==> src/rtl/bcd_down_counter2.sv <==
// Two-digit BCD down counter with load, one-shot or auto-reload mode,
// terminal-count borrow output for cascading, and a sticky invalid-load flag.
module bcd_down_counter2 (
    input  logic       clk,
    input  logic       r,
    input  logic       EC,
    input  logic       LD,
    input  logic [7:0] D,
    input  logic       RL,
    output logic [7:0] Q,
    output logic       TC,
    output logic       DONE,
    output logic       ERR
);

    localparam int unsigned DIGIT_W = 4;
    localparam int unsigned CNT_W   = 2 * DIGIT_W;
    localparam int unsigned BCD_MAX = 9;

    typedef enum logic [1:0] {
        ST_IDLE = 2'd0,
        ST_RUN  = 2'd1,
        ST_DONE = 2'd2
    } state_t;

    state_t             state_q, state_d;
    logic [CNT_W-1:0]   q_q, q_d;
    logic [CNT_W-1:0]   rv_q, rv_d;
    logic               err_q, err_d;
    logic               done_q, done_d;

    logic               load_valid;
    logic               q_zero;

    // A load is accepted only when both nibbles are legal decimal digits
    assign load_valid = (D[7:4] <= DIGIT_W'(BCD_MAX)) && (D[3:0] <= DIGIT_W'(BCD_MAX));
    assign q_zero     = (q_q == CNT_W'(0));

    // Next-state and datapath: load has priority over counting; EC only acts in RUN
    always_comb begin
        state_d = state_q;
        q_d     = q_q;
        rv_d    = rv_q;
        err_d   = err_q;
        done_d  = done_q;

        if (LD) begin
            if (load_valid) begin
                q_d     = D;
                rv_d    = D;
                err_d   = 1'b0;
                state_d = (D == CNT_W'(0)) ? ST_DONE : ST_RUN;
            end else begin
                err_d   = 1'b1;
            end
        end else if ((state_q == ST_RUN) && EC) begin
            if (!q_zero) begin
                if (q_q[3:0] != DIGIT_W'(0)) begin
                    q_d = {q_q[7:4], DIGIT_W'(q_q[3:0] - DIGIT_W'(1))};
                end else begin
                    q_d = {DIGIT_W'(q_q[7:4] - DIGIT_W'(1)), DIGIT_W'(BCD_MAX)};
                end
            end else if (RL) begin
                q_d = rv_q;
            end else begin
                state_d = ST_DONE;
            end
        end

        done_d = (state_d == ST_DONE);
    end

    // State and output registers with synchronous reset
    always_ff @(posedge clk) begin
        if (r) begin
            state_q <= ST_IDLE;
            q_q     <= '0;
            rv_q    <= '0;
            err_q   <= 1'b0;
            done_q  <= 1'b0;
        end else begin
            state_q <= state_d;
            q_q     <= q_d;
            rv_q    <= rv_d;
            err_q   <= err_d;
            done_q  <= done_d;
        end
    end

    assign Q    = q_q;
    assign DONE = done_q;
    assign ERR  = err_q;
    // Borrow-out is combinational so it can enable the next stage in the same cycle
    assign TC   = (state_q == ST_RUN) && q_zero && EC;

endmodule

==> config.mk <==
export PLATFORM = ihp-sg13g2
export DESIGN_NAME = bcd_down_counter2
export DESIGN_NICKNAME = d
export VERILOG_FILES = /design/src/rtl/bcd_down_counter2.sv
export SDC_FILE = /design/constraint.sdc
export NUM_CORES = 1
export LEC_CHECK = 0
export BUFFER_PORTS_ARGS = -buffer_cell sg13g2_buf_2
export CAP_MARGIN = 20
export CORE_ASPECT_RATIO = 0.9
export CORE_MARGIN = 17
export CORE_UTILIZATION = 50
export DETAILED_ROUTE_END_ITERATION = 7
export PLACE_DENSITY = 0.77
export SYNTH_ARGS = -nofsm -noshare
export SYNTH_HDL_FRONTEND = slang
export SYNTH_SLANG_ARGS = --single-unit
==> constraint.sdc <==
create_clock -name clk -period 1.3 [get_ports clk]
set_clock_uncertainty 0.2 [all_clocks]
set_input_delay 0.065 -clock clk [delete_from_list [all_inputs] [get_ports clk]]
set_output_delay 0.065 -clock clk [all_outputs]
set_load 0.05 [all_outputs]
Yosys cells after proc, flatten, opt, wreduce, memory -nomap -nowiden

Index checks and enable logic that the tools add are counted.

Bits in registers: 20
Memories: 0
Memory bits (writable): 0
Bits in read-only memories: 0
Input port bits: 13
Output and inout bits: 11
Logic and storage cells: 39
Latch bits: 0

Eq/ne operators: 5
Shifts and indexed selects: 0
Magnitude comparators: 2
Reduce and logical (&&, ||, !) cells: 11
Muxes and demuxes: 13
$add $sub $neg: 2
$mul: 0
Div/mod/pow operators: 0
Bitwise gates (word level): 0

Operators with widths:

| operator              | count |
|---|---|
| $mux W8               | 6 |
| $logic_not A8 Y1      | 2 |
| $mux W2               | 6 |
| $le A4 B4 Y1 const B  | 2 |
| $sub A4 B1 Y4 const B | 2 |
| $ne A3 B3 Y1 const B  | 2 |
| $logic_and A1 B1 Y1   | 4 |
| $reduce_and A4 Y1     | 1 |
| $reduce_bool A4 Y1    | 1 |
| $reduce_and A3 Y1     | 1 |
| $eq A2 B1 Y1 const B  | 1 |
| $eq A2 B2 Y1 const B  | 1 |
| $ne A2 B1 Y1 const B  | 1 |
| $reduce_and A2 Y1     | 1 |
| $reduce_bool A2 Y1    | 1 |
| $mux W1               | 1 |

Logic depth before layout (Yosys ltp)

Word-level depth: 5
Depth in mapped cells: 6
Mapped depth without buffers: 5

Worst setup path after synthesis

OpenSTA, ideal clock, no wires.

Path kind: register to register
From: register q_q[0], in the netlist Q[0]
To: register q_q[5], in the netlist Q[5]
Cell stages (with the launch flop): 7
Slack: -0.183 ns
Data arrival time: 1.166 ns
Clock period less this slack: 1.483 ns
Path buffers: 1
Required time: 0.982 ns
Library setup time: 0.118 ns
Path through: dfrbpq_1 or4_1 buf_4 or3_1 a21oi_2 or3_1 and3_1

Longest elaborated chain between the ends: 4
Elaborated cells between the ends (all ways): 8
Classes of those cells: 2 x eq/ne; 3 x mux; 3 x reduce/logical

RTL lines:

| item                   | line | text |
|---|---|---|
| start, declared        | 27   | `logic [CNT_W-1:0] q_q, q_d;` |
| start signal, assigned | 83   | `q_q <= q_d;` |
| $logic_not A8 Y1       | 37   | `assign q_zero = (q_q == CNT_W'(0));` |
| $mux W8                | 57   | `if (!q_zero) begin` |
| $mux W8                | 56   | `end else if ((state_q == ST_RUN) && EC) begin` |
| $mux W8                | 47   | `if (LD) begin` |

Several ways; a longest one is shown, not always the timed one. The select of a mux whose other input is x is not followed.
A chain may end at the register's enable or synchronous reset.

Worst setup path in the final report

From: register q_q[2], in the netlist Q[2]
To: register q_q[6], in the netlist Q[6]

Same word-level chain as after synthesis.

==> summary.txt <==
Global routing
  – Metal2 GRT Util: 20.6%
  – GR peak layer: Metal2
  – Pin count of the biggest net entering global routing: 9
  – GR Overflow Total: 0
  – First-pass GRT wire length: 8.55 mm
  – Grt Metal3 use: 11.9%
  – Metal4 Usage GRT: 0.541%
  – Initial antenna violation count: 0
  – Total global routing track utilization: 7.95%
  – Vias in the first global route: 1361

Placed design
  – Post-Place Cells: 196
  – Final Wtd Congestion: 0.491
  – Detail Placement HPWL: 3.69 mm
  – Setup WS pre-CTS: -0.0425 ns
  – Port Buffers: 23
  – Placement Cell Area: 2560 sq um

Clock network
  – Clock buffer count from CTS: 5
  – H-tree levels: 2
  – Clock-pin slew on the worst setup and hold paths: 0.07 ns
  – Worst skew pair latency: 0.20 ns
  – CTS sink cnt: 20
  – CTS tree: done
  – Root buf cell: buf_2
  – Clock Path Buffers: 2

STA
  – Final Hold Vio Count: 0
  – Worst slew pin tran: 0.272 ns
  – Fin crit period: 1.34 ns
  – Final number of setup-violating endpoints: 6
  – Relative slew slack: 89.2%
  – Slew Limit Fails: 0
  – Final WS setup: -0.0432 ns
  – Max-fanout violation count: 0
  – Unrepaired setup endpoints after global routing: yes
  – Period utilization: 103%
  – Fmax: 744 MHz

Detailed routing
  – DR iter-0 viols: 119
  – Wirelength, routed: 5.35 mm
  – Vias per Instance: 5.83
  – Total number of vias: 1323
  – Drt drc: 0
  – Per-cell routed wire length: 23.6 microns
  – First-pass detailed-route iteration total: 4
  – Antenna Nets Post-Route: 0

Power
  – Psw: 329 uW
  – Int Power: 1090 uW
  – Switch share: 23.2%
  – Clock power frac: 16.7%
  – Comb power frac: 21.1%
  – VDD IR max: 3.92 mV
  – PD cells: 468 nW/um^2
  – Sequential share of power: 62.2%
  – Leak: 0.0715 uW

Logic synthesis
  – Area share of the largest cell type after synthesis: 45.7%
  – Synth top area cells: dfrbpq_1, a21oi_1, nand2_1
  – Yosys warning total: 1
  – Post-synth top flop: dfrbpq_1
  – Synth Area per Inst: 15.1 sq um
  – Yosys reg bits: 20
  – Register area share after synthesis: 45.7%
  – Synth cell count leaders: dfrbpq_1, nand2_1, a21oi_1
  – Most numerous cell in the Yosys netlist: dfrbpq_1
  – Largest area contributor in the netlist: dfrbpq_1
  – Synthesized area: 2140 sq um
  – Synthesized instance count: 142
  – Netlist cell types: 30

Setup path
  – Crit. End Element: flip-flop
  – R2r setup slk: -0.04 ns
  – CP Class: flip-flop to flip-flop
  – Req. time, crit path: 1.17 ns
  – Startpoint class of the critical path: flip-flop
  – CP Max Fanout: 5
  – Crit path DAT: 1.22 ns

Cells and area
  – Final instance area: 3040 sq um
  – Final Non-Filler Cells: 227
  – Nets: 240
  – Multi-input gate area: 1100 sq um
  – Antenna diodes: 0
  – Share of cells above drive strength 1: 25.6%
  – Layout overhead on the synthesized area: 41.8%
  – Register Area: 994 sq um
  – Fin util: 78.1%
  – Filler instances: 183

Floorplan
  – Tap cells: 0
  – Die footprint: 9900 sq um
  – FP Rows: 15
  – Die extent in y: 96.1 microns
  – Overall die width: 103 microns
  – I/O pins: 24
  – Core area: 3890 sq um
  – Initial Utilization: 55.1%

Flow run
  – Max-cap violations: 0

Outcome
  – Outcome: finished with violations
  – Failing checks: setup timing

Min path
  – Hold Path Class: primary input to flip-flop
## final timing paths
check	from	end	depth (start not counted)
max reg2reg	Q[2]	Q[6]	6
max	Q[2]	Q[6]	6
min	D[6]	rv_q[5]	4
min reg2reg	rv_q[2]	rv_q[2]	2
## critical path: stages (launching register included)
cell and delay (ns):
dfrbpq_2 0.20, or4_1 0.24, nor3_1 0.15, a21oi_2 0.12
buf_1 0.09, or2_2 0.13, a21oi_2 0.08
## sequential cells by signal, indices dropped and copies added (netlist names)
signal,count
Q,8
ERR,1
DONE,1
rv_q,8
state_q,2
## routing by layer
| layer | share of wire (%) | wire, microns |
|---|---|---|
| Metal5 | 0.22 | 12 |
| Metal4 | 8.2 | 439 |
| Metal3 | 43 | 2290 |
| Metal2 | 49 | 2610 |
## cell families after synthesis
group           after synthesis  share of synthesized area [%]
simple gates                 64                           27.1
compound gates               40                           18.9
flops                        20                           45.7
buf+inv                      14                           5.75
xor+xnor                      2                           1.35
mux                           1                          0.846
other cells                   1                          0.338
## power groups by stage
stage / sequential [uW] / clock [uW] / combinational [uW]
2_1_floorplan: 930 / 0 / 133
3_3_place_gp: 898 / 0 / 226
3_5_place_dp: 899 / 0 / 234
4_1_cts: 884 / 240 / 277
5_1_grt: 885 / 269 / 324
6_report: 885 / 238 / 300
## final cells by class
cell class              instances  area share, %
multi-input cells             107           36.2
tie cells                      20           4.77
repair buffers                 67           23.3
flip-flops and latches         20           32.7
inverters                       6           1.07
clock buffers                   7           1.97
## layout by cell type, fill, tap and decap left out, drive strengths merged, types with 2 or more instances in the layout
cell type	n
nor3	6
inv	6
nand2b	3
nor4	5
nand2	17
nor2	13
a22oi	4
nand3b	2
tiehi	20
buf	57
a221oi	4
o21ai	13
or3	4
and2	4
or2	4
or4	2
a21oi	18
dfrbpq	20
and3	2
dlygate4sd3	16
## what timing repair did
item / in CTS / in global routing
pin swaps: 2 / 2
gates resized for setup: 9 / 10
setup endpoints to repair: 9 / 13
hold endpoints to repair: 16 / 0
hold buffers: 17 / 0
setup buffers: 5 / 2
## per-stage QoR
| step | hold slack (ns) | power (uW) | setup TNS [ns] |
|---|---|---|---|
| floorplan | -0.0292 | 1060 | -0.346 |
| global placement | 0.0188 | 1120 | 0 |
| detailed placement | 0.0303 | 1130 | -0.102 |
| CTS | 0.00394 | 1400 | -0.0750 |
| global route | 0.0297 | 1480 | -0.877 |
| finish | 0.0170 | 1420 | -0.138 |
Power figures use the tool's default switching activity.
